$ cat src/rtl/dco_coarse_tuner_if.sv
`timescale 1ps/1ps
// Control/status bundle of the DCO coarse tuner: reference, target and start in,
// coarse code and acquisition status out.
interface dco_coarse_tuner_if #(
  parameter int CODE_W = 7,
  parameter int CNT_W  = 12
);
  logic              ref_in;
  logic [7:0]        fcw;
  logic              start;
  logic [CODE_W-1:0] coarse;
  logic              search_done;
  logic              lock;
  logic [CNT_W-1:0]  meas_cnt;

  modport master (
    output ref_in, fcw, start,
    input  coarse, search_done, lock, meas_cnt
  );

  modport slave (
    input  ref_in, fcw, start,
    output coarse, search_done, lock, meas_cnt
  );
endinterface

$ cat src/rtl/dco_coarse_tuner.sv
`timescale 1ps/1ps
// DCO coarse-code acquisition: counts DCO cycles over WIN reference periods, runs a
// binary search on the code, then tracks +/-1 inside a dead-band and reports lock.
module dco_coarse_tuner #(
  parameter int CODE_W   = 7,
  parameter int CNT_W    = 12,
  parameter int WIN      = 4,
  parameter int DB       = 2,
  parameter int LOCK_CNT = 4
) (
  input  logic              i_clk,
  input  logic              i_rst_n,
  dco_coarse_tuner_if.slave io_bus
);
  localparam int IDX_W  = (CODE_W > 1) ? $clog2(CODE_W) : 1;
  localparam int EDGE_W = $clog2(WIN + 1);
  localparam int LCK_W  = $clog2(LOCK_CNT + 1);

  typedef enum logic [1:0] {S_IDLE, S_ALIGN, S_MEAS, S_EVAL} state_t;

  state_t              r_state;
  logic [2:0]          r_ref_sync;
  logic [CODE_W-1:0]   r_coarse;
  logic [IDX_W-1:0]    r_bit_idx;
  logic                r_phase_trk;
  logic                r_search_done;
  logic                r_lock;
  logic [CNT_W-1:0]    r_meas_cnt;
  logic [CNT_W-1:0]    r_cnt;
  logic [EDGE_W-1:0]   r_edge_cnt;
  logic [LCK_W-1:0]    r_lock_cnt;
  logic [CNT_W-1:0]    r_target;

  state_t              w_state_nxt;
  logic [CODE_W-1:0]   w_coarse_nxt;
  logic [CODE_W-1:0]   w_trial;
  logic [IDX_W-1:0]    w_bit_nxt;
  logic                w_phase_nxt;
  logic                w_done_nxt;
  logic                w_lock_nxt;
  logic [CNT_W-1:0]    w_meas_nxt;
  logic [CNT_W-1:0]    w_cnt_nxt;
  logic [EDGE_W-1:0]   w_edge_nxt;
  logic [LCK_W-1:0]    w_lock_cnt_nxt;
  logic [CNT_W-1:0]    w_target_nxt;
  logic                w_ref_rise;
  logic [CNT_W:0]      w_tgt_hi;
  logic [CNT_W:0]      w_tgt_lo;
  logic [CNT_W:0]      w_meas_ext;

  // Two-flop synchroniser plus one delay stage for rising-edge detection of REF_IN
  always_ff @(posedge i_clk or negedge i_rst_n) begin
    if (!i_rst_n) begin
      r_ref_sync <= 3'b000;
    end else begin
      r_ref_sync <= {r_ref_sync[1:0], io_bus.ref_in};
    end
  end

  assign w_ref_rise = r_ref_sync[1] & ~r_ref_sync[2];

  // Band edges carry one extra bit so target+DB cannot wrap; the low edge floors at 0
  assign w_meas_ext = {1'b0, r_meas_cnt};
  assign w_tgt_hi   = {1'b0, r_target} + (CNT_W+1)'(DB);
  assign w_tgt_lo   = (r_target >= CNT_W'(DB)) ? ({1'b0, r_target} - (CNT_W+1)'(DB))
                                               : {(CNT_W+1){1'b0}};

  // Next-state and datapath decisions; START overrides every state
  always_comb begin
    w_state_nxt    = r_state;
    w_coarse_nxt   = r_coarse;
    w_trial        = r_coarse;
    w_bit_nxt      = r_bit_idx;
    w_phase_nxt    = r_phase_trk;
    w_done_nxt     = r_search_done;
    w_lock_nxt     = r_lock;
    w_meas_nxt     = r_meas_cnt;
    w_cnt_nxt      = r_cnt;
    w_edge_nxt     = r_edge_cnt;
    w_lock_cnt_nxt = r_lock_cnt;
    w_target_nxt   = r_target;
    if (io_bus.start) begin
      w_coarse_nxt   = {1'b1, {(CODE_W-1){1'b0}}};
      w_bit_nxt      = IDX_W'(CODE_W - 1);
      w_phase_nxt    = 1'b0;
      w_done_nxt     = 1'b0;
      w_lock_nxt     = 1'b0;
      w_lock_cnt_nxt = {LCK_W{1'b0}};
      w_cnt_nxt      = {CNT_W{1'b0}};
      w_edge_nxt     = {EDGE_W{1'b0}};
      w_target_nxt   = {{(CNT_W-8){1'b0}}, io_bus.fcw} * CNT_W'(WIN);
      w_state_nxt    = S_ALIGN;
    end else begin
      case (r_state)
        S_IDLE: begin
          w_state_nxt = S_IDLE;
        end
        S_ALIGN: begin
          if (w_ref_rise) begin
            w_cnt_nxt   = {CNT_W{1'b0}};
            w_edge_nxt  = {EDGE_W{1'b0}};
            w_state_nxt = S_MEAS;
          end else begin
            w_state_nxt = S_ALIGN;
          end
        end
        S_MEAS: begin
          // Saturate rather than wrap so a lost reference cannot fake a slow DCO
          w_cnt_nxt = (&r_cnt) ? r_cnt : (r_cnt + CNT_W'(1));
          if (w_ref_rise) begin
            w_edge_nxt = r_edge_cnt + EDGE_W'(1);
            if (r_edge_cnt == EDGE_W'(WIN - 1)) begin
              w_meas_nxt  = w_cnt_nxt;
              w_state_nxt = S_EVAL;
            end else begin
              w_state_nxt = S_MEAS;
            end
          end else begin
            w_state_nxt = S_MEAS;
          end
        end
        S_EVAL: begin
          w_state_nxt = S_ALIGN;
          if (!r_phase_trk) begin
            if (r_meas_cnt > r_target) begin
              w_trial[r_bit_idx] = 1'b0;
            end else begin
              w_trial[r_bit_idx] = r_coarse[r_bit_idx];
            end
            if (r_bit_idx == IDX_W'(0)) begin
              w_done_nxt     = 1'b1;
              w_phase_nxt    = 1'b1;
              w_lock_cnt_nxt = {LCK_W{1'b0}};
            end else begin
              w_bit_nxt          = r_bit_idx - IDX_W'(1);
              w_trial[w_bit_nxt] = 1'b1;
            end
            w_coarse_nxt = w_trial;
          end else begin
            if (w_meas_ext > w_tgt_hi) begin
              w_coarse_nxt   = (r_coarse == {CODE_W{1'b0}}) ? r_coarse : (r_coarse - CODE_W'(1));
              w_lock_cnt_nxt = {LCK_W{1'b0}};
              w_lock_nxt     = 1'b0;
            end else if (w_meas_ext < w_tgt_lo) begin
              w_coarse_nxt   = (&r_coarse) ? r_coarse : (r_coarse + CODE_W'(1));
              w_lock_cnt_nxt = {LCK_W{1'b0}};
              w_lock_nxt     = 1'b0;
            end else begin
              w_lock_cnt_nxt = (r_lock_cnt == LCK_W'(LOCK_CNT)) ? r_lock_cnt
                                                                 : (r_lock_cnt + LCK_W'(1));
              w_lock_nxt     = (w_lock_cnt_nxt == LCK_W'(LOCK_CNT));
            end
          end
        end
        default: begin
          w_state_nxt = S_IDLE;
        end
      endcase
    end
  end

  // State and datapath registers
  always_ff @(posedge i_clk or negedge i_rst_n) begin
    if (!i_rst_n) begin
      r_state       <= S_IDLE;
      r_coarse      <= {CODE_W{1'b0}};
      r_bit_idx     <= {IDX_W{1'b0}};
      r_phase_trk   <= 1'b0;
      r_search_done <= 1'b0;
      r_lock        <= 1'b0;
      r_meas_cnt    <= {CNT_W{1'b0}};
      r_cnt         <= {CNT_W{1'b0}};
      r_edge_cnt    <= {EDGE_W{1'b0}};
      r_lock_cnt    <= {LCK_W{1'b0}};
      r_target      <= {CNT_W{1'b0}};
    end else begin
      r_state       <= w_state_nxt;
      r_coarse      <= w_coarse_nxt;
      r_bit_idx     <= w_bit_nxt;
      r_phase_trk   <= w_phase_nxt;
      r_search_done <= w_done_nxt;
      r_lock        <= w_lock_nxt;
      r_meas_cnt    <= w_meas_nxt;
      r_cnt         <= w_cnt_nxt;
      r_edge_cnt    <= w_edge_nxt;
      r_lock_cnt    <= w_lock_cnt_nxt;
      r_target      <= w_target_nxt;
    end
  end

  assign io_bus.coarse      = r_coarse;
  assign io_bus.search_done = r_search_done;
  assign io_bus.lock        = r_lock;
  assign io_bus.meas_cnt    = r_meas_cnt;
endmodule
$ cat src/flat_wrapper.sv
// flat-port wrapper written by rule: the top's interface ports become plain ports
module dco_coarse_tuner_flat 
#(
  parameter int CODE_W   = 7,
  parameter int CNT_W    = 12,
  parameter int WIN      = 4,
  parameter int DB       = 2,
  parameter int LOCK_CNT = 4
)
  (i_clk, i_rst_n, io_bus_ref_in, io_bus_fcw, io_bus_start, io_bus_coarse, io_bus_search_done, io_bus_lock, io_bus_meas_cnt);
  dco_coarse_tuner_if #(.CODE_W(CODE_W), .CNT_W(CNT_W)) io_bus_i ();
  input  logic i_clk;
  input  logic i_rst_n;
  input wire logic [$bits(io_bus_i.ref_in)-1:0] io_bus_ref_in;
  input wire logic [$bits(io_bus_i.fcw)-1:0] io_bus_fcw;
  input wire logic [$bits(io_bus_i.start)-1:0] io_bus_start;
  output wire logic [$bits(io_bus_i.coarse)-1:0] io_bus_coarse;
  output wire logic [$bits(io_bus_i.search_done)-1:0] io_bus_search_done;
  output wire logic [$bits(io_bus_i.lock)-1:0] io_bus_lock;
  output wire logic [$bits(io_bus_i.meas_cnt)-1:0] io_bus_meas_cnt;
  assign io_bus_i.ref_in = io_bus_ref_in;
  assign io_bus_i.fcw = io_bus_fcw;
  assign io_bus_i.start = io_bus_start;
  assign io_bus_coarse = io_bus_i.coarse;
  assign io_bus_search_done = io_bus_i.search_done;
  assign io_bus_lock = io_bus_i.lock;
  assign io_bus_meas_cnt = io_bus_i.meas_cnt;
  dco_coarse_tuner #(.CODE_W(CODE_W), .CNT_W(CNT_W), .WIN(WIN), .DB(DB), .LOCK_CNT(LOCK_CNT)) u_core (.i_clk(i_clk), .i_rst_n(i_rst_n), .io_bus(io_bus_i));
endmodule
$ cat config.mk
export PLATFORM = asap7
export DESIGN_NAME = dco_coarse_tuner_flat
export DESIGN_NICKNAME = d
export VERILOG_FILES = /design/src/rtl/dco_coarse_tuner_if.sv /design/src/rtl/dco_coarse_tuner.sv /design/src/flat_wrapper.sv
export SDC_FILE = /design/constraint.sdc
export NUM_CORES = 1
export LEC_CHECK = 0
export ABC_AREA = 1
export BUFFER_PORTS_ARGS = -buffer_cell BUFx2_ASAP7_75t_R
export CORE_MARGIN = 1
export CORE_UTILIZATION = 40
export CORNER = BC
export DETAILED_ROUTE_END_ITERATION = 6
export GPL_ROUTABILITY_DRIVEN = 0
export PLACE_DENSITY_LB_ADDON = 0.12
export SKIP_CTS_REPAIR_TIMING = 1
export SYNTH_ARGS = -nofsm -noshare
export SYNTH_HDL_FRONTEND = slang
export SYNTH_SLANG_ARGS = --single-unit
export TNS_END_PERCENT = 10
$ cat constraint.sdc
# times in ps, capacitances in fF
create_clock -name i_clk -period 741 [get_ports i_clk]
set_input_delay 111.15 -clock i_clk [delete_from_list [all_inputs] [get_ports i_clk]]
set_output_delay 111.15 -clock i_clk [all_outputs]
set_load 3 [all_outputs]
==> reports/qor.yml, run 1 <==
status:
  status: "finished clean"
worst_setup_path:
  cpMaxStageDelayCell: "INVx1"
  reg2reg_slack_ps: 412
  path_class: "input port to flip-flop"
  path_cells: "BUFx2, INVx1, AND3x1, AND3x1, INVx1, NOR2x1, AO21x1"
  worstPathArrival_ps: 384
  regToRegEndpoint: "u_core.io_bus.coarse[1]"
  cp-endpoint: "u_core.io_bus.meas_cnt[3]"
  r2r_cells: 11
  rr_startpoint: "u_core.r_target[7]"
  end_kind: "flip-flop"
  crit_fanout: 25
  cp-start-kind: "input port"
  cpPeakStageDelay_ps: 56
  cp.required_ps: 774
  cp-startpoint: "io_bus_start"
cells_and_area:
  syn2layout_area_growth_pct: 10.5
  fin_nets: 560
  layout_common_cells: "67 x INVx1, 58 x NOR2x1, 56 x DFFASRHQNx1, 56 x TIEHIx1, 46 x AO21x1"
  diodes: 0
  final_common_cell: "INVx1"
  drive_above_1_share_pct: 21.5
die:
  ioPinCount: 33
  die_area_um2: 206
  design.core.area_um2: 150
  die_x_um: 14.4
  initial_core_util_pct: 40.9
  chipHeight_um: 14.4
  rows: 45
synthesis:
  synth_flop_cell: "DFFASRHQNx1"
  seq_area_frac_synth_pct: 34.7
  yosys_register_bits: 56
  postSynth.asyncResetShare_pct: 100
  synthCells: 471
  yosysWarnings: 1
  synth_area_um2: 61.1
  postSynthAreaPerCell_um2: 0.130
  ys_types: 41
cts:
  clockRootBuffer: "BUFx4"
  clock_path_buffers: 2
  tritoncts: "done"
  h-tree-depth: 2
  cts_buffers: 5
  clk_pin_slew_ps: 22
  cts.sinks: 56
  clk_latency_ps: 47
pwr:
  seq_power_share_pct: 34.4
  vdd_drop_max_v: 0.00117
  internal_power_mw: 0.169
  p_switching_mw: 0.123
  p_comb_share_pct: 42.8
  power_density_nw_per_um2: 4310
  netSwitchingFraction_pct: 42.1
  p_leak_nw: 35.4
  pwr-share-clk_pct: 22.8
global_routing:
  grt_max_degree: 57
  overflow: 0
  first_global_vias: 3876
  grt_pass1_wl_um: 1890
  grt_usage_pct: 7.02
timing:
  slew_violations: 0
  worst_pin_slew_ps: 194
  period_needed_ps: 351
  setup_tns_ps: 0
  relSlewSlack_pct: 39.5
  finalSetupViolations: 0
  hold_ws_ps: 31.5
  period_share_pct: 47.4
  rsz0062_at_grt: "false"
  fmax_ghz: 2.85
  hold_violations: 0
  fin_skew_ps: 3.60
detailed_routing:
  dr_wl_m4_um: 62
  drtIter0Drc: 80
  post-route-drc-count: 0
  drt_wl_total_um: 1130
  wl_m3_um: 551
  wl_m2_um: 493
  wire_per_inst_um: 1.77
  vias: 4098
  firstDrtPassIters: 3
  drtAntennaViolNets: 0
  routed_via_density: 6.42
placement:
  portBuffers: 32
  dp_hpwl_um: 884
worst_hold_path:
  hp-class: "flip-flop to flip-flop"
flow_run:
  cap_violations: 0
[area by class of cell]
type                            instances  area (um^2)
Clock inverter                          1       0.0729
Timing Repair Buffer                   32         2.33
Tap cell                               90         2.62
Inverter                               75         3.41
Multi-Input combinational cell        321         34.6
Tie cell                               56         2.45
Fill cell                             808         82.0
Sequential cell                        56         21.2
Clock buffer                            7        0.816
[stage by stage]
stage | cell area (um^2) | utilization [%] | setup slack [ps] | cells | power, mW
final | 67.6 | 45.2 | 390 | 638 | 0.291
after global routing | 67.6 | 45.2 | 377 | 638 | 0.304
after CTS | 67.6 | 45.2 | 396 | 638 | 0.294
after detailed placement | 66.7 | 44.6 | 346 | 630 | 0.228
after global placement | 66.7 | 44.6 | 352 | 630 | 0.228
after floorplan | 63.5 | - | 443 | 526 | 0.215
[routing by layer]
metal	vias up	part of all wire (%)	global-route usage [%]
M5	0	2.0	1.61
M1	1595	-	-
M7	-	0	0
M6	0	0	0
M3	145	49	13.9
M4	24	5.5	1.71
M2	2334	44	16.9
[how the worst min path moves through the flow]
stage,start,end,cells past startpoint
after CTS,u_core.r_ref_sync[0],u_core.r_ref_sync[1],1
after floorplan,u_core.r_ref_sync[0],u_core.r_ref_sync[1],1
after detailed placement,u_core.r_ref_sync[0],u_core.r_ref_sync[1],1
after global placement,u_core.r_ref_sync[0],u_core.r_ref_sync[1],1
final,u_core.r_ref_sync[0],u_core.r_ref_sync[1],1
after global routing,u_core.r_ref_sync[0],u_core.r_ref_sync[1],1
[power groups by stage]
stage	sequential, mW	clock (mW)	combinational (mW)
final	0.100	0.0664	0.125
after global routing	0.101	0.0711	0.132
after CTS	0.100	0.0682	0.126
after detailed placement	0.103	0	0.125
after global placement	0.103	0	0.125
after floorplan	0.0940	0	0.121
[flip-flops by register name, indices dropped and copies added (netlist names)]
register	count
u_core.r_phase_trk	1
u_core.r_target	8
u_core.r_ref_sync	3
u_core.io_bus.lock	1
u_core.r_state	2
u_core.io_bus.search_done	1
u_core.r_lock_cnt	3
u_core.r_edge_cnt	3
u_core.io_bus.coarse	7
u_core.r_cnt	12
u_core.r_bit_idx	3
u_core.io_bus.meas_cnt	12
[synthesized netlist by cell type (all sizes together), types with 3 or more instances]
cell       count  area, um^2
AND2          12        1.05
AND3          16        1.41
AO21          46        4.02
AO32           5       0.583
AOI21         23        2.68
BUF           18        1.81
DFFASRHQN     56        21.2
INV           75        3.41
MAJ            3       0.394
NAND2         43        3.94
NAND3          5       0.933
NOR2          65        6.09
OA21          14        1.43
OAI21         25        2.92
OAI22          6       0.875
OR2            5       0.437
OR3            3       0.262
OR4            5       0.510
XNOR2         12        2.01
XOR2          20        3.27
[worst max-delay path: cells and delay by family]
family | cells | cell delay (ps)
buffers and inverters | 3 | 141
AO/OA/AOI/OAI | 1 | 13
AND/OR/NAND/NOR | 3 | 101
[cells by family (layout without fill, tap and decap cells)]
family / Yosys count / after routing / synth area share (%)
adder cells (fa/ha/maj): 4 / 4 / 0.978
XOR/XNOR: 32 / 32 / 8.64
AND/OR/NAND/NOR: 159 / 159 / 25.0
other: 1 / 56 / 0.0716
AO/OA/AOI/OAI: 126 / 126 / 22.1
buffers and inverters: 93 / 115 / 8.54
flip-flops: 56 / 56 / 34.7
No activity file was read; power rests on OpenSTA's default activity.
==> run 2, diff against run 1 <==
- clock period: 741 -> 290 ps (I/O delays scaled with it)
==> run 2 against run 1 <==
Largest power group unchanged. Count of clock-buffer cells in the layout is 1 lower. Sequential power rose to 2.5 times the previous value. Setup slack worse by 380 ps. Non-clock buffer count grew 26. Wire length up 0.53%. Clock power rose by 130%. Die area stayed put. Combinational power grew to 2.7 times the previous value. Final cell count grew 4.1%. Via count increased by 2.2%. Highest routed layer unchanged.
==> reports/qor.yml, run 2 (same netlist as run 1, synthesis figures left out) <==
cts:
  tritoncts: "done"
  clockRootBuffer: "BUFx4"
  clk_latency_ps: 46
  cts_buffers: 5
  cts.sinks: 56
  clk_pin_slew_ps: 23
  clock_path_buffers: 2
  h-tree-depth: 2
detailed_routing:
  post-route-drc-count: 0
  wl_m3_um: 549
  drtIter0Drc: 46
  wl_m2_um: 495
  firstDrtPassIters: 3
  drtAntennaViolNets: 0
  routed_via_density: 6.31
  wire_per_inst_um: 1.71
  vias: 4190
  dr_wl_m4_um: 65
  drt_wl_total_um: 1140
placement:
  portBuffers: 32
  dp_hpwl_um: 866
  dp_cells: 644
cells_and_area:
  final_common_cell: "INVx1"
  stdcell_count: 664
  fin_nets: 586
  num-fill-cells: 808
  syn2layout_area_growth_pct: 14.3
  layout_common_cells: "66 x INVx1, 58 x NOR2x1, 56 x DFFASRHQNx1, 56 x TIEHIx1, 45 x AO21x1"
  drive_above_1_share_pct: 25.4
  diodes: 0
timing:
  fmax_ghz: 3.55
  hold_violations: 0
  worst_pin_slew_ps: 187
  setup_tns_ps: 0
  finalSetupViolations: 0
  period_needed_ps: 282
  rsz0062_at_grt: "true"
  fin_skew_ps: 2.97
  period_share_pct: 97.2
  relSlewSlack_pct: 41.5
  slew_violations: 0
worst_setup_path:
  path_cells: "XOR2x1, NOR2x1, NAND2x1, NOR2x1, NAND2x1, OAI21x1, BUFx6f, BUFx2, AO21x2, AND2x2, OAI21x1, XOR2x1, AOI21x1, OAI21x1"
  crit_family: "compound AO/OA/AOI/OAI gates"
  worstPathArrival_ps: 316
  cp.required_ps: 324
  r2r_cells: 14
  cpPeakStageDelay_ps: 62
  cp_common_cell: "OAI21x1"
  end_kind: "flip-flop"
  crit_fanout: 6
  cp-startpoint: "u_core.io_bus.meas_cnt[7]"
  cp_num_buf_inv: 2
  regToRegEndpoint: "u_core.io_bus.coarse[5]"
  path_class: "flip-flop to flip-flop"
  cp-start-kind: "flip-flop"
  reg2reg_slack_ps: 8
  rr_startpoint: "u_core.io_bus.meas_cnt[7]"
  cpMaxStageDelayCell: "DFFASRHQNx1"
die:
  chipHeight_um: 14.4
  initial_core_util_pct: 40.9
  die_x_um: 14.4
  rows: 45
  design.core.area_um2: 150
  die_area_um2: 206
  ioPinCount: 33
worst_hold_path:
  hold_depth: 2
  hp-start: "io_bus_ref_in"
  hp-class: "input port to flip-flop"
  min_to: "u_core.r_ref_sync[0]"
global_routing:
  grt_usage_pct: 6.86
  overflow: 0
  first_global_vias: 3777
  grt_pass1_wl_um: 1830
  grt_max_degree: 57
flow_run:
  cap_violations: 0
pwr:
  p_leak_nw: 38.0
  vdd_drop_max_v: 0.00347
  power_density_nw_per_um2: 10600
status:
  status: "finished clean"
-- run 2: cell types whose count changed in the layout (fill, tap and decap cells not counted), sizes merged --
cell / delta
INV: +1
BUF: +25
-- run 2: metal layers --
layer	up-vias	track usage [%]	share of wire, %
M3	160	13.3	48
M5	0	1.98	2.3
M2	2359	16.7	44
M6	0	0	0
M1	1646	-	-
M7	-	0	0
M4	25	1.48	5.7
-- run 2: worst max path at each step --
stage | end | slack, ps | depth (start not counted)
after floorplan | u_core.io_bus.coarse[6] | 14 | 15
after global placement | u_core.io_bus.coarse[4] | 11 | 13
after detailed placement | u_core.io_bus.coarse[4] | 7 | 13
after CTS | u_core.io_bus.coarse[4] | 3 | 13
after global routing | u_core.io_bus.coarse[5] | -2 | 14
final | u_core.io_bus.coarse[5] | 8 | 14
-- run 2: through the flow --
stage / hold slack, ps / cell area [um^2] / utilization [%] / worst slack [ps] / total power, mW
final: 4.97 / 69.8 / 46.7 / 8.25 / 0.737
after global routing: 1.56 / 69.8 / 46.7 / -2.21 / 0.771
after CTS: -8.91 / 68.7 / 45.9 / 2.83 / 0.741
after detailed placement: 31.4 / 68.0 / 45.4 / 6.64 / 0.587
after global placement: 31.1 / 68.0 / 45.4 / 11.0 / 0.586
after floorplan: 26.6 / 63.5 / - / 13.9 / 0.550
-- run 2: area by class of cell --
type | count | area [um^2] | share of cell area [%]
multi-input combinational | 321 | 34.6 | 49.6
sequential | 56 | 21.2 | 30.4
timing repair buffer | 58 | 4.69 | 6.72
inverter | 75 | 3.43 | 4.91
tap | 90 | 2.62 | 3.76
tie | 56 | 2.45 | 3.51
clock buffer | 6 | 0.583 | 0.835
clock inverter | 2 | 0.190 | 0.271
-- run 2: power by group --
| part | internal, mW | total [mW] | switching, mW |
|---|---|---|---|
| Clock | 0.0516 | 0.153 | 0.102 |
| Sequential | 0.219 | 0.252 | 0.0332 |
| Combinational | 0.148 | 0.332 | 0.184 |
-- run 2: worst register-to-register path: cells and delay by family, from the launching register on --
| family | cells | stage delay (ps) |
|---|---|---|
| buffers and inverters | 2 | 38 |
| AOI/OAI and AO/OA | 5 | 65 |
| and+or+nand+nor | 5 | 64 |
| xor gates and xnor gates | 2 | 42 |
| DFF | 1 | 62 |
==> run 3, diff against run 2 <==
- CTS_BUF_LIST: unset -> BUFx8_ASAP7_75t_R
==> run 3 against run 2 <==
Die area unchanged. Setup slack improved by 4.4 ps. First-iteration DRC count is 28% higher. Register-to-register slack improved by 4 ps. Non-clock buffer count fell by 6. Hold slack improved by 8.2 ps. Combinational power hardly changed. Wire length is 0.62% lower. Clock power increased by 24%. Final area fell by 0.27%. Utilization shrank 0.13 points. Critical path depth shrank 1. Critical path type unchanged. Largest cell class unchanged. Largest power group unchanged.
==> reports/qor.yml, run 3 (same netlist as run 1, synthesis figures left out) <==
status:
  status: "finished clean"
detailed_routing:
  wire_per_inst_um: 1.72
  vias: 4141
  drtIter0Drc: 59
  routed_via_density: 6.29
  wl_m3_um: 544
  firstDrtPassIters: 3
  drt_wl_total_um: 1130
  post-route-drc-count: 0
  wl_m2_um: 492
  dr_wl_m4_um: 67
  drtAntennaViolNets: 0
timing:
  hold_violations: 0
  hold_ws_ps: 13.2
  period_share_pct: 95.6
  setup_tns_ps: 0
  period_needed_ps: 277
  setup_slack_ps: 12.6
  slew_violations: 0
  worst_pin_slew_ps: 188
  finalSetupViolations: 0
  fmax_ghz: 3.61
  relSlewSlack_pct: 41.2
  fin_skew_ps: 2.56
  rsz0062_at_grt: "true"
global_routing:
  grt_max_degree: 57
  overflow: 0
  grt.m2_usage_pct: 16.7
  busiest_layer: "M2"
  grt_pass1_wl_um: 1820
  grt_usage_pct: 6.83
  grtUsagem4_pct: 1.48
  m3_usage_pct: 13.3
  first_global_vias: 3776
flow_run:
  cap_violations: 0
pwr:
  power_density_nw_per_um2: 11100
  p_leak_nw: 37.7
  vdd_drop_max_v: 0.00370
worst_setup_path:
  end_kind: "flip-flop"
  worstPathArrival_ps: 303
  cpMaxStageDelayCell: "DFFASRHQNx1"
  crit_fanout: 9
  path_class: "flip-flop to flip-flop"
  cpPeakStageDelay_ps: 60
  cp.required_ps: 316
  cp-start-kind: "flip-flop"
  path_cells: "XNOR2x1, NAND2x1, NOR2x1, NAND2x1, NOR2x1, OAI21x1, BUFx6f, XOR2x2, NAND3x2, NAND2x2, XOR2x1, AOI21x1, OAI21x1"
die:
  rows: 45
  die_area_um2: 206
  die_x_um: 14.4
  initial_core_util_pct: 40.9
  design.core.area_um2: 150
  chipHeight_um: 14.4
  ioPinCount: 33
cells_and_area:
  syn2layout_area_growth_pct: 14.0
  diodes: 0
  finish.utilization_pct: 46.6
  layout_common_cells: "67 x INVx1, 58 x NOR2x1, 56 x DFFASRHQNx1, 56 x TIEHIx1, 46 x AO21x1"
  fin_nets: 580
  num-fill-cells: 801
  final_common_cell: "INVx1"
  stdcell_count: 658
  drive_above_1_share_pct: 24.3
placement:
  dp_hpwl_um: 866
  dp_slack_ps: 6.64
  portBuffers: 32
  dp_cells: 644
cts:
  clk_latency_ps: 39
  clockRootBuffer: "BUFx8"
  clock_path_buffers: 2
  clk_pin_slew_ps: 16
  cts.sinks: 56
  tritoncts: "done"
  h-tree-depth: 2
  cts_buffers: 5
worst_hold_path:
  hp-class: "input port to flip-flop"
[run 3: cell count changes in the layout (fill, tap and decap cells not counted)]
cell,delta
AO21x1,+1
INVx1,+1
BUFx4,-5
BUFx2,-2
BUFx3,-5
BUFx8,+5
AO21x2,-1
[run 3: critical path, delay by kind of cell, from the launching register on]
family          cells  cell delay (ps)
simple gates        6               66
compound gates      3               39
flops               1               60
buf+inv             1               21
xor+xnor            3               75
[run 3: final cells by class]
type / count / area [um^2] / share of cell area (%)
clock inverters: 3 / 0.233 / 0.335
inverters: 75 / 3.43 / 4.92
well taps: 90 / 2.62 / 3.77
flip-flops and latches: 56 / 21.2 / 30.5
clock buffers: 5 / 0.875 / 1.26
multi-input cells: 321 / 34.6 / 49.7
tie cells: 56 / 2.45 / 3.52
repair buffers: 52 / 4.18 / 6.01
[run 3: worst paths after layout]
kind,startpoint,endpoint,slack (ps),cells past startpoint
worst max register to register,u_core.io_bus.meas_cnt[7],u_core.io_bus.coarse[4],13,13
min in group asynchronous,i_rst_n,u_core.r_cnt[3],45,1
max in group asynchronous,i_rst_n,u_core.io_bus.coarse[6],215,1
worst min-delay path,io_bus_ref_in,u_core.r_ref_sync[0],13,2
worst max-delay path,u_core.io_bus.meas_cnt[7],u_core.io_bus.coarse[4],13,13
worst min register to register,u_core.r_ref_sync[0],u_core.r_ref_sync[1],31,1
[run 3: layer usage]
metal	up-vias	part of all wire, %
M4	25	5.9
M1	1634	-
M5	0	2.1
M2	2318	44
M3	164	48
M6	0	0
M7	-	0
[run 3: where the power goes]
group          switching, mW  internal (mW)  leakage (nW)
Clock                  0.105         0.0845         0.924
Combinational          0.183          0.146          30.7
Sequential            0.0333          0.220          6.05
Total                  0.322          0.451          37.7
[run 3: metrics by stage]
step | power, mW | cell area (um^2)
2_1_floorplan | 0.550 | 63.5
3_3_place_gp | 0.586 | 68.0
3_5_place_dp | 0.587 | 68.0
4_1_cts | 0.778 | 69.1
5_1_grt | 0.805 | 69.6
6_report | 0.772 | 69.6
